==> src/rtl/spaceinv_pkg.sv <==
// Shared types and default tuning constants for the game-flow controller.
package spaceinv_pkg;

    typedef enum logic [2:0] {
        ATTRACT   = 3'd0,
        PLAY      = 3'd1,
        PAUSE     = 3'd2,
        DYING     = 3'd3,
        LEVEL_UP  = 3'd4,
        GAME_OVER = 3'd5
    } gstate_t;

    localparam int unsigned DEF_NUM_LIVES    = 3;
    localparam int unsigned DEF_NUM_LEVELS   = 4;
    localparam int unsigned DEF_DEATH_FRAMES = 60;
    localparam int unsigned DEF_LEVEL_FRAMES = 90;
    localparam int unsigned DEF_OVER_FRAMES  = 180;
    localparam int unsigned DEF_PAUSE_EN     = 1;

    function automatic int unsigned max3(int unsigned a, int unsigned b, int unsigned c);
        int unsigned m;
        m = (a > b) ? a : b;
        return (m > c) ? m : c;
    endfunction

endpackage

==> src/rtl/game_state_ctrl_if.sv <==
// Player/game-event inputs and game-status outputs of the game-flow controller.
interface game_state_ctrl_if;
    logic       frame_tick;
    logic       start;
    logic       play;
    logic       hit;
    logic       wave_clear;
    logic       landed;
    logic [2:0] state;
    logic [3:0] lives;
    logic [3:0] level;
    logic       run_en;
    logic       game_over;

    modport master (
        output frame_tick, start, play, hit, wave_clear, landed,
        input  state, lives, level, run_en, game_over
    );

    modport slave (
        input  frame_tick, start, play, hit, wave_clear, landed,
        output state, lives, level, run_en, game_over
    );
endinterface

==> src/rtl/game_state_ctrl_frame_timer.sv <==
// Frame-tick counter for timed states; clear is held high for the state-entry cycle.
module frame_timer #(
    parameter int unsigned WIDTH = 8
) (
    input  logic             clk,
    input  logic             reset,
    input  logic             clear,
    input  logic             tick,
    input  logic [WIDTH-1:0] load,
    output logic             expired
);

    logic [WIDTH-1:0] count;
    logic [WIDTH-1:0] count_eff;

    always_ff @(posedge clk or negedge reset) begin
        if (!reset) begin
            count <= '0;
        end else if (clear) begin
            count <= '0;
        end else if (tick && (count < load)) begin
            count <= count + WIDTH'(1);
        end
    end

    // Entry cycle reads as zero so a zero load expires immediately.
    assign count_eff = clear ? '0 : count;
    assign expired   = (count_eff >= load);

endmodule

==> src/rtl/game_state_ctrl.sv <==
// Top-level game-flow state machine: attract, play, pause, death, level-up, game over.
module game_state_ctrl
    import spaceinv_pkg::*;
#(
    parameter int unsigned NUM_LIVES    = DEF_NUM_LIVES,
    parameter int unsigned NUM_LEVELS   = DEF_NUM_LEVELS,
    parameter int unsigned DEATH_FRAMES = DEF_DEATH_FRAMES,
    parameter int unsigned LEVEL_FRAMES = DEF_LEVEL_FRAMES,
    parameter int unsigned OVER_FRAMES  = DEF_OVER_FRAMES,
    parameter int unsigned PAUSE_EN     = DEF_PAUSE_EN
) (
    input  logic             clk,
    input  logic             reset,
    game_state_ctrl_if.slave bus
);

    localparam int unsigned CW = $clog2(max3(DEATH_FRAMES, LEVEL_FRAMES, OVER_FRAMES)) + 1;

    gstate_t       state_q, nxt;
    logic [3:0]    lives_q, lives_nxt;
    logic [3:0]    level_q, level_nxt;
    logic          run_en_q, game_over_q, entry_q, start_prev;
    logic          start_edge, expired;
    logic [CW-1:0] load;

    assign start_edge = bus.start && !start_prev;

    always_comb begin
        load = '0;
        case (state_q)
            DYING:     load = CW'(DEATH_FRAMES);
            LEVEL_UP:  load = CW'(LEVEL_FRAMES);
            GAME_OVER: load = CW'(OVER_FRAMES);
            default:   load = '0;
        endcase
    end

    frame_timer #(.WIDTH(CW)) u_timer (
        .clk     (clk),
        .reset   (reset),
        .clear   (entry_q),
        .tick    (bus.frame_tick),
        .load    (load),
        .expired (expired)
    );

    always_comb begin
        nxt       = state_q;
        lives_nxt = lives_q;
        level_nxt = level_q;
        case (state_q)
            ATTRACT: begin
                if (start_edge && bus.play) begin
                    nxt       = PLAY;
                    lives_nxt = 4'(NUM_LIVES);
                    level_nxt = '0;
                end
            end
            PLAY: begin
                if (bus.landed) begin
                    nxt       = GAME_OVER;
                    lives_nxt = '0;
                end else if (bus.hit) begin
                    lives_nxt = lives_q - 4'd1;
                    nxt       = (lives_q == 4'd1) ? GAME_OVER : DYING;
                end else if (bus.wave_clear) begin
                    level_nxt = (level_q == 4'(NUM_LEVELS - 1)) ? '0 : level_q + 4'd1;
                    nxt       = LEVEL_UP;
                end else if (!bus.play && (PAUSE_EN != 0)) begin
                    nxt = PAUSE;
                end
            end
            PAUSE:          if (bus.play) nxt = PLAY;
            DYING, LEVEL_UP: if (expired) nxt = PLAY;
            GAME_OVER:      if (expired || start_edge) nxt = ATTRACT;
            default:        nxt = ATTRACT;
        endcase
    end

    always_ff @(posedge clk or negedge reset) begin
        if (!reset) begin
            state_q     <= ATTRACT;
            lives_q     <= '0;
            level_q     <= '0;
            run_en_q    <= 1'b0;
            game_over_q <= 1'b0;
            entry_q     <= 1'b0;
            start_prev  <= 1'b1;
        end else begin
            state_q     <= nxt;
            lives_q     <= lives_nxt;
            level_q     <= level_nxt;
            run_en_q    <= (nxt == PLAY);
            game_over_q <= (nxt == GAME_OVER);
            entry_q     <= (nxt != state_q);
            start_prev  <= bus.start;
        end
    end

    assign bus.state     = state_q;
    assign bus.lives     = lives_q;
    assign bus.level     = level_q;
    assign bus.run_en    = run_en_q;
    assign bus.game_over = game_over_q;

endmodule

==> src/flat_wrapper.sv <==
// flat-port wrapper written by rule: the top's interface ports become plain ports
module game_state_ctrl_flat import spaceinv_pkg::*;
#(
    parameter int unsigned NUM_LIVES    = DEF_NUM_LIVES,
    parameter int unsigned NUM_LEVELS   = DEF_NUM_LEVELS,
    parameter int unsigned DEATH_FRAMES = DEF_DEATH_FRAMES,
    parameter int unsigned LEVEL_FRAMES = DEF_LEVEL_FRAMES,
    parameter int unsigned OVER_FRAMES  = DEF_OVER_FRAMES,
    parameter int unsigned PAUSE_EN     = DEF_PAUSE_EN
)
  (clk, reset, bus_frame_tick, bus_start, bus_play, bus_hit, bus_wave_clear, bus_landed, bus_state, bus_lives, bus_level, bus_run_en, bus_game_over);
  game_state_ctrl_if bus_i ();
  input  logic clk;
  input  logic reset;
  input wire logic [$bits(bus_i.frame_tick)-1:0] bus_frame_tick;
  input wire logic [$bits(bus_i.start)-1:0] bus_start;
  input wire logic [$bits(bus_i.play)-1:0] bus_play;
  input wire logic [$bits(bus_i.hit)-1:0] bus_hit;
  input wire logic [$bits(bus_i.wave_clear)-1:0] bus_wave_clear;
  input wire logic [$bits(bus_i.landed)-1:0] bus_landed;
  output wire logic [$bits(bus_i.state)-1:0] bus_state;
  output wire logic [$bits(bus_i.lives)-1:0] bus_lives;
  output wire logic [$bits(bus_i.level)-1:0] bus_level;
  output wire logic [$bits(bus_i.run_en)-1:0] bus_run_en;
  output wire logic [$bits(bus_i.game_over)-1:0] bus_game_over;
  assign bus_i.frame_tick = bus_frame_tick;
  assign bus_i.start = bus_start;
  assign bus_i.play = bus_play;
  assign bus_i.hit = bus_hit;
  assign bus_i.wave_clear = bus_wave_clear;
  assign bus_i.landed = bus_landed;
  assign bus_state = bus_i.state;
  assign bus_lives = bus_i.lives;
  assign bus_level = bus_i.level;
  assign bus_run_en = bus_i.run_en;
  assign bus_game_over = bus_i.game_over;
  game_state_ctrl #(.NUM_LIVES(NUM_LIVES), .NUM_LEVELS(NUM_LEVELS), .DEATH_FRAMES(DEATH_FRAMES), .LEVEL_FRAMES(LEVEL_FRAMES), .OVER_FRAMES(OVER_FRAMES), .PAUSE_EN(PAUSE_EN)) u_core (.clk(clk), .reset(reset), .bus(bus_i));
endmodule
==> config.mk <==
export PLATFORM = asap7
export DESIGN_NAME = game_state_ctrl_flat
export DESIGN_NICKNAME = d
export VERILOG_FILES = /design/src/rtl/spaceinv_pkg.sv /design/src/rtl/game_state_ctrl_if.sv /design/src/rtl/game_state_ctrl_frame_timer.sv /design/src/rtl/game_state_ctrl.sv /design/src/flat_wrapper.sv
export SDC_FILE = /design/constraint.sdc
export NUM_CORES = 1
export LEC_CHECK = 0
export ABC_AREA = 1
export BUFFER_PORTS_ARGS = -buffer_cell BUFx4_ASAP7_75t_R
export CORE_MARGIN = 0.5
export CORE_UTILIZATION = 45
export CORNER = TC
export CTS_CLUSTER_SIZE = 16
export DETAILED_ROUTE_END_ITERATION = 8
export SYNTH_ARGS = -nofsm -noshare
export SYNTH_HDL_FRONTEND = slang
export SYNTH_HIERARCHICAL = 1
export SYNTH_MINIMUM_KEEP_SIZE = 0
export SYNTH_SLANG_ARGS = --single-unit
==> constraint.sdc <==
# times in ps, capacitances in fF
create_clock -name clk -period 508 [get_ports clk]
set_clock_uncertainty 15 [all_clocks]
set_input_delay 25.4 -clock clk [delete_from_list [all_inputs] [get_ports clk]]
set_output_delay 25.4 -clock clk [all_outputs]
set_load 0.5 [all_outputs]
# After elaboration in Yosys (flattened, before gate mapping)
# Index checks and enable logic that the tools add are counted.
dict set report classes {
  addsub 3
  n_eq_ne 15
  order_cmp 2
  reduce_logical 11
  mux 24
}
# operator count
set ops {}
lappend ops {{$mux W4} 8}
lappend ops {{$mux W3} 9}
lappend ops {{$mux W9} 3}
lappend ops {{$pmux W8 S3} 1}
lappend ops {{$pmux W4 S2} 2}
lappend ops {{$pmux W3 S5} 1}
lappend ops {{$add A9 B1 Y9 const B} 1}
lappend ops {{$eq A3 B3 Y1 const B} 3}
lappend ops {{$ge A9 B9 Y1} 1}
lappend ops {{$lt A9 B9 Y1} 1}
lappend ops {{$eq A3 B1 Y1 const B} 2}
lappend ops {{$eq A3 B2 Y1 const B} 2}
lappend ops {{$ne A2 B2 Y1 const B} 3}
lappend ops {{$reduce_and A5 Y1} 1}
lappend ops {{$add A4 B1 Y4 const B} 1}
lappend ops {{$eq A4 B1 Y1 const B} 1}
lappend ops {{$eq A4 B2 Y1 const B} 1}
lappend ops {{$reduce_bool A2 Y1} 2}
lappend ops {{$sub A4 B1 Y4 const B} 1}
lappend ops {{$logic_and A1 B1 Y1} 3}
lappend ops {{$logic_not A3 Y1} 1}
lappend ops {{$ne A3 B3 Y1} 1}
lappend ops {{$ne A3 B3 Y1 const B} 1}
lappend ops {{$reduce_and A3 Y1} 1}
lappend ops {{4 further kinds} 4}
dict set report word_totals {
  elab_cells 63
  register_bits 24
}

# Longest topological paths before layout
# Gate-level depths: netlist (run 1).
dict set report depth {
  word_depth 7
  ltp_mapped 18
  ltp_nobuf 17
}

# Hierarchy
# Netlist (run 1), hierarchy kept.
# mod seq_area_each_um2 instances area_per_inst_um2 cells_each
set by_module_without_submodules {}
lappend by_module_without_submodules {frame_timer 3.412 1 20.310 166}
lappend by_module_without_submodules {game_state_ctrl 5.686 1 18.750 142}

# Worst setup path after synthesis (run 1)
# OpenSTA, ideal clock, no wires.
dict set report synth_timing {
  path_type {register -> register}
  from {register u_core.state_q[0], in the netlist u_core/bus.state[0]}
  to {register u_core.run_en_q, in the netlist u_core/bus.run_en}
  t_arrival_ps 434.8
  setup_time_ps 24.9
  path_slack_ps 33.3
  path_stages_with_launch 18
  synth_period_minus_slack_ps 474.7
  cell_sequence {DFFASRHQNx1 BUFx12f NOR3x1 INVx1 NAND2x1 NOR2x2 NOR2x2 INVx6 AO21x1 NOR3x1 OAI21x1 NAND2x1 NOR2x1 INVx1 OAI21x1 NAND2x1 NOR2x1 NOR3x1}
}
dict set report synth_via {
  elab_chain_cells 7
}
# element line
set synth_lines {}
lappend synth_lines {{start, declared} game_state_ctrl.sv:19} ;# gstate_t state_q, nxt;
lappend synth_lines {{start signal, assigned} game_state_ctrl.sv:90} ;# state_q <= nxt;
lappend synth_lines {{$eq A3 B3 Y1 / $eq A3 B2 Y1 (equally long branches)} game_state_ctrl.sv:30} ;# case (state_q)
lappend synth_lines {{$pmux W8 S3 *} game_state_ctrl.sv:30}
lappend synth_lines {{via u_core.load[2]} game_state_ctrl.sv:24} ;# logic [CW-1:0] load;
lappend synth_lines {{$ge A9 B9 Y1 *} game_state_ctrl_frame_timer.sv:28} ;# assign expired = (count_eff >= load);
lappend synth_lines {{via u_core.expired} game_state_ctrl.sv:23} ;# logic start_edge, expired;
lappend synth_lines {{$logic_or A1 B1 Y1} game_state_ctrl.sv:75} ;# GAME_OVER: if (expired || start_edge) nxt = ATTRACT;
lappend synth_lines {{$mux W3} game_state_ctrl.sv:75}
lappend synth_lines {{$pmux W3 S5 *} game_state_ctrl.sv:51} ;# case (state_q)
lappend synth_lines {{$eq A3 B1 Y1 *} game_state_ctrl.sv:93} ;# run_en_q <= (nxt == PLAY);
lappend synth_lines {{end signal, assigned} game_state_ctrl.sv:93}
lappend synth_lines {{end, declared} game_state_ctrl.sv:22} ;# logic run_en_q, game_over_q, entry_q, start_prev;
# The timed path passes the listed nets; every way through them passes the cells marked *.
# A chain may end at the register's enable or synchronous reset.

# Worst setup path after layout (run 1)
# Same ends and word-level chain as after synthesis.

==> metrics.md, run 1 <==
| Metric | Value |
|---|---|
| Xor/xnor share of the synthesized area | 5.00% |
| Post-route setup slack | 20.4 ps |
| Crit path required time | 527 ps |
| GRT Util Overall | 7.81% |
| R2R depth | 17 |
| Critical Path Fanout Max | 8 |
| Crit share post-route | 96.0% |
| Mapped Area | 39.1 µm² |
| Effective utilization at floorplan | 46.1% |
| Commonest non-fill, non-tap cells in the layout | NAND2x1, INVx1, NOR2x1, OAI21x1 |
| P per Cell Area | 10100 nW/µm² |
| Die width | 10.3 µm |
| Ant. Diodes | 0 |
| Slowest CP cell | DFFASRHQNx1 |
| Simple-gate portion of the synthesized area | 37.5% |
| Floorplan core area | 84.8 µm² |
| Gpl congestion | 0.591 |
| Synth top area cells | DFFASRHQNx1, NAND2x1, NOR2x1 |
| Cells along the critical path | BUFx3 -> NOR2x1 -> NAND2x1 -> NAND2x1 -> BUFx3 -> NOR2x1 -> NOR2x1 -> OR3x1 -> OAI21x1 -> OAI21x1 -> NAND2x1 -> NOR2x1 -> INVx1 -> OAI21x1 -> NAND2x1 -> NOR2x1 -> NOR3x1 |
| Largest family of logic cells by synthesized area | simple AND/OR/NAND/NOR gates |
| Nets | 366 |
| Commonest non-fill, non-tap cell in the layout | NAND2x1 |
| Area taken by multi-input logic gates | 24.4 µm² |
| Initial DRC Count | 69 |
| First-pass GRT wire length | 1090 µm |
| Insertion delay to the later sink of the worst-skew pair | 52 ps |
| Worst-Margin Slew | 121 ps |
| CTS Root Cell | BUFx2 |
| Die H | 10.3 µm |
| VDD IR max | 0.00233 V |
| DP Worst Slack | 23.9 ps |
| H-tree depth | 1 |
| Vias in the first global route | 2342 |
| CTS max path bufs | 2 |
| Most used DFF post-synth | DFFASRHQNx1 |
| Cell type with the largest total area after synthesis | DFFASRHQNx1 |
| CP Launch Type | flop |
| Storage element area | 9.10 µm² |
| Wire per inst | 1.52 µm |
| Final ANT Viol Nets | 0 |
| Post-synthesis compound-gate area fraction | 19.9% |
| Worst Hold Class | in2async |
| Synth warnings | 34 |
| Syn Area/Cell | 0.127 µm² |
| Cells after Synth | 308 |
| CTS tree | done |
| CP Class | reg2reg |
| Static leakage | 0.0324 µW |
| Num CTS Buffers | 3 |
| Worst stage delay on the critical path | 82 ps |
| RSZ-0062 raised after global routing | no |
| CP dominant cell by count | NOR2x1 |
| Vias per cell | 5.97 |
| Post-Route Setup TNS | 0 ps |
| IO Port Bufs | 20 |
| FILL cells | 488 |
| Slew Viols, Final | 0 |
| Residual DRC | 0 |
| Final core utilization | 50.8% |
| P&R area growth vs syn | 10.2% |
| Synth unique cells | 39 |
| Relative slew slack | 62.1% |
| Cell row count | 34 |
| Drt total wl | 646 µm |
| #FFs+latches synth | 24 |
| R2R Setup Slk | 20 ps |
| Status | completed |
| GRT overflow | 0 |
| Critical Path AT | 507 ps |
| Critical path capture point type | flop |
| Detail Placement HPWL | 533 µm |
| Achievable frequency | 2.05 GHz |
| Adder-cell share of the synthesized area | 0% |
| DP Cell Count | 414 |
| Finished Layout Cells | 425 |
| Sequential share of the synthesized area | 23.3% |
| Final hold vios | 0 |
| Max-Cap Viols | 0 |
| Hold Slack | 1.84 ps |
| # IOs | 21 |
| Largest net degree at the start of global routing | 25 |
| Setup violations, final | 0 |
| Synth top area share | 23.3% |
| Total clock sinks | 24 |
| Worst R2R End | u_core/bus.run_en |
| Die ar. | 106 µm² |
| Minimum clock period after layout | 488 ps |
| Share of layout cells above drive strength 1 | 25.8% |
| R2R Path Start | u_core/bus.state[0] |
| Asr flop ratio synth | 100% |
| Reg clk slew, reported paths | 45 ps |
| Vias | 2538 |
| Length of the first detailed-routing pass in iterations | 2 |
[state kept, by name, summed over array words and instances (netlist names)]
name	cells
u_core/u_timer/count	9
u_core/bus.level	4
u_core/bus.lives	4
u_core/bus.state	3
u_core/bus.game_over	1
u_core/bus.run_en	1
u_core/entry_q	1
u_core/start_prev	1
[kinds of logic after synthesis]
group / after synthesis
buffers and inverters: 66
other: 3
AOI/OAI and AO/OA: 68
and+or+nand+nor: 135
xor gates and xnor gates: 12
DFF: 24
[cells in the mapped netlist (2+ instances only)]
master and number:
AND2x2 5, AND3x1 5, AO21x1 9, AO21x2 3, AOI21x1 16, AOI22x1 4, BUFx12f 6, BUFx2 3
BUFx3 2, BUFx6f 5, DFFASRHQNx1 24, INVx1 40, INVx2 3, INVx4 2, NAND2x1 42, NAND2x2 6
NAND3x1 10, NOR2x1 38, NOR2x2 8, NOR3x1 12, OA21x2 5, OAI21x1 26, OAI22x1 4, OR3x1 5
TIEHIx1 2, XNOR2x1 2, XNOR2x2 2, XOR2x2 8
[metal layers]
| layer | wire (µm) | part of all wire, % | up-vias | track usage (%) |
|---|---|---|---|---|
| M1 | - | - | 1031 | - |
| M2 | 264 | 41 | 1426 | 17.9 |
| M3 | 349 | 54 | 67 | 16.8 |
| M4 | 18 | 2.8 | 14 | 1.09 |
| M5 | 13 | 2.0 | 0 | 1.83 |
| M6 | 0 | 0 | 0 | 0 |
| M7 | 0 | 0 | - | 0 |
[repair_timing]
action	in CTS	in global routing
setup buffers	0	0
resized for setup	0	0
hold buffers	7	0
endpoints found under the hold margin	27	0
[how the worst max path moves through the flow]
stage                         from              endpoint  cells past startpoint
3_5_place_dp   u_core/bus.state[0]  u_core/bus.game_over                     17
4_1_cts        u_core/bus.state[0]     u_core/bus.run_en                     17
5_1_grt        u_core/bus.state[0]     u_core/bus.run_en                     17
3_3_place_gp   u_core/bus.state[0]     u_core/bus.run_en                     17
2_1_floorplan  u_core/bus.state[0]     u_core/bus.run_en                     17
6_report       u_core/bus.state[0]     u_core/bus.run_en                     17
[worst max-delay path: cells and delay by family (launching register included)]
family / cells / cell delay [ps]
buf+inv: 3 / 95
flops: 1 / 82
compound gates: 3 / 40
simple gates: 11 / 236
[where the power goes]
part	internal, µW	switching, µW	total, µW
Sequential	68.7	24.2	92.9
Clock	7.02	19.0	26.0
Combinational	123	192	315
[through the flow]
step / area [µm²] / power, µW
floorplan: 40.2 / 382
global placement: 42.2 / 411
detailed placement: 42.2 / 411
CTS: 43.0 / 437
global route: 43.0 / 454
finish: 43.0 / 434
[area by class of cell]
| type | instances | area share [%] |
|---|---|---|
| Clock buffer | 3 | 0.508 |
| Timing Repair Buffer | 37 | 7.96 |
| Tie cell | 28 | 2.85 |
| Inverter | 49 | 6.10 |
| Sequential cell | 24 | 21.1 |
| Tap cell | 68 | 4.61 |
| Clock inverter | 1 | 0.169 |
| Multi-Input combinational cell | 215 | 56.7 |
No activity file was read; power rests on OpenSTA's default activity.
==> inputs of run 2 (changes only) <==
--- a/config.mk
+++ b/config.mk
@@ -7,6 +7,7 @@
 export LEC_CHECK = 0
 export ABC_AREA = 1
 export BUFFER_PORTS_ARGS = -buffer_cell BUFx4_ASAP7_75t_R
+export CORE_ASPECT_RATIO = 0.75
 export CORE_MARGIN = 0.5
 export CORE_UTILIZATION = 45
 export CORNER = TC
==> run 2 against run 1 <==
  * Flip-flop and latch count stayed put
  * Utilization is 0.57 points higher
  * Critical path depth is 2 lower
  * Clock power is 34% higher
  * Critical endpoint unchanged
  * Sequential share of layout area hardly changed
  * Cell area is 0.14% lower
  * Maximum frequency is 1.5% higher
  * Worst hold slack better by 0.37 ps
  * Sequential power hardly changed
  * Critical path type unchanged
  * Die area is 0.18% higher
==> metrics.md, run 2 (synthesis results as in run 1) <==
| Metric | Value |
|---|---|
| Status | completed |
| Crit path required time | 533 ps |
| Total clock sinks | 24 |
| Length of the first detailed-routing pass in iterations | 2 |
| Critical path capture point type | flop |
| Gpl congestion | 0.553 |
| Max-Cap Viols | 0 |
| CTS max path bufs | 2 |
| Detail Placement HPWL | 523 µm |
| Die H | 9.07 µm |
| RSZ-0062 raised after global routing | no |
| # IOs | 21 |
| Initial DRC Count | 46 |
| Biggest register | u_core/u_timer/count |
| Slowest CP cell | DFFASRHQNx1 |
| Final ANT Viol Nets | 0 |
| Effective utilization at floorplan | 46.7% |
| GRT Util Overall | 7.99% |
| CP Class | reg2reg |
| Num CTS Buffers | 3 |
| Hold path start | bus_hit |
| Die ar. | 107 µm² |
| Residual DRC | 0 |
| Delay-heaviest family, CP | simple AND/OR/NAND/NOR gates |
| GRT overflow | 0 |
| P&R area growth vs syn | 10.0% |
| Vias in the first global route | 2319 |
| Setup violations, final | 0 |
| Routed wl M3 | 285 µm |
| R2R Path Start | u_core/bus.state[0] |
| First-pass GRT wire length | 1080 µm |
| Cell row count | 29 |
| Achievable frequency | 2.08 GHz |
| Reg clk slew, reported paths | 27 ps |
| Ant. Diodes | 0 |
| Nets | 365 |
| Commonest non-fill, non-tap cell in the layout | NAND2x1 |
| Final hold vios | 0 |
| M4 Wirelength | 39 µm |
| Worst stage delay on the critical path | 83 ps |
| Post-CTS setup buffers | 0 |
| Vias per cell | 6.04 |
| Minimum clock period after layout | 480 ps |
| Cells along the critical path | BUFx3 -> NOR3x2 -> OR3x1 -> INVx1 -> AOI22x1 -> OR3x1 -> OAI21x1 -> OAI21x1 -> NAND2x1 -> NOR2x1 -> INVx1 -> OAI21x1 -> NAND2x1 -> NOR2x1 -> NOR3x1 |
| CTS tree | done |
| Worst-Margin Slew | 112 ps |
| Crit share post-route | 94.6% |
| CTS Root Cell | BUFx4 |
| Die width | 11.8 µm |
| Vias | 2502 |
| CP Launch Type | flop |
| CP dominant cell by count | OAI21x1 |
| R2R Setup Slk | 28 ps |
| Critical Path Fanout Max | 7 |
| Share of layout cells above drive strength 1 | 25.8% |
| Setup crit start | u_core/bus.state[0] |
| CP bufs+invs | 3 |
| P per Cell Area | 10400 nW/µm² |
| Slew Viols, Final | 0 |
| Static leakage | 0.0329 µW |
| Commonest non-fill, non-tap cells in the layout | NAND2x1, INVx1, NOR2x1, OAI21x1 |
| Relative slew slack | 65.1% |
| Drt total wl | 638 µm |
| Floorplan core area | 83.7 µm² |
| Critical Path AT | 505 ps |
| VDD IR max | 0.00333 V |
| IO Port Bufs | 20 |
| M2 wire length | 302 µm |
| Wire per inst | 1.54 µm |
| Insertion delay to the later sink of the worst-skew pair | 55 ps |
| FILL cells | 465 |
| Post-Route Setup TNS | 0 ps |
| Final core utilization | 51.3% |
| Largest net degree at the start of global routing | 25 |
| H-tree depth | 1 |
| Max reg flops | 9 |
| Worst Hold Class | in2reg |
## run 2: cell types whose count changed in the layout (fill, tap and decap cells not counted), sizes merged
cell,before,now
INV,50,49
## run 2: report_power, final
part / switching (µW) / internal, µW / total (µW)
clock: 17.5 / 17.3 / 34.9
combinational: 193 / 125 / 318
sequential: 24.1 / 69.0 / 93.1
## run 2: area by class of cell
cell class,instances,area [µm²],share of cell area (%)
clock buffer,4,0.481,1.12
inverter,49,2.62,6.11
multi-input combinational,215,24.5,56.9
sequential,24,9.10,21.2
tap,58,1.69,3.93
tie,28,1.22,2.85
timing repair buffer,36,3.41,7.94
## run 2: path summary, 6_finish.rpt
kind,end,cells after the start
worst max-delay path,u_core/bus.run_en,15
worst min-delay path,u_core/bus.state[1],3
worst max register to register,u_core/bus.run_en,15
worst min register to register,u_core/bus.level[3],1
max in group asynchronous,u_core/start_prev,3
min in group asynchronous,u_core/bus.lives[2],3
## run 2: per-stage QoR
step	instance area [µm²]	worst slack (ps)	hold slack, ps	total power, µW	cells
2_1_floorplan	40.2	33.3	-16.3	382	333
3_3_place_gp	42.0	18.3	24.0	412	404
3_5_place_dp	42.0	8.79	24.0	412	404
4_1_cts	42.9	11.9	1.21	448	414
5_1_grt	43.0	8.01	3.97	466	414
6_report	43.0	27.6	2.21	446	414
## run 2: what timing repair did
item                                    CTS  global route
endpoints found under the hold margin    26             0
endpoints found under the setup margin    0             3
hold buffers                              6             0
resized for setup                         0             1
## run 2: metal layers
| layer | part of all wire [%] | GRT usage, % |
|---|---|---|
| M2 | 47 | 22.1 |
| M3 | 45 | 13.9 |
| M4 | 6.1 | 1.63 |
| M5 | 1.6 | 1.31 |
| M6 | 0 | 0 |
| M7 | 0 | 0 |
## run 2: worst min-delay path: cells and delay by family
| family | cells | cell delay, ps |
|---|---|---|
| AOI/OAI and AO/OA | 2 | 34 |
| buffers and inverters | 1 | 26 |
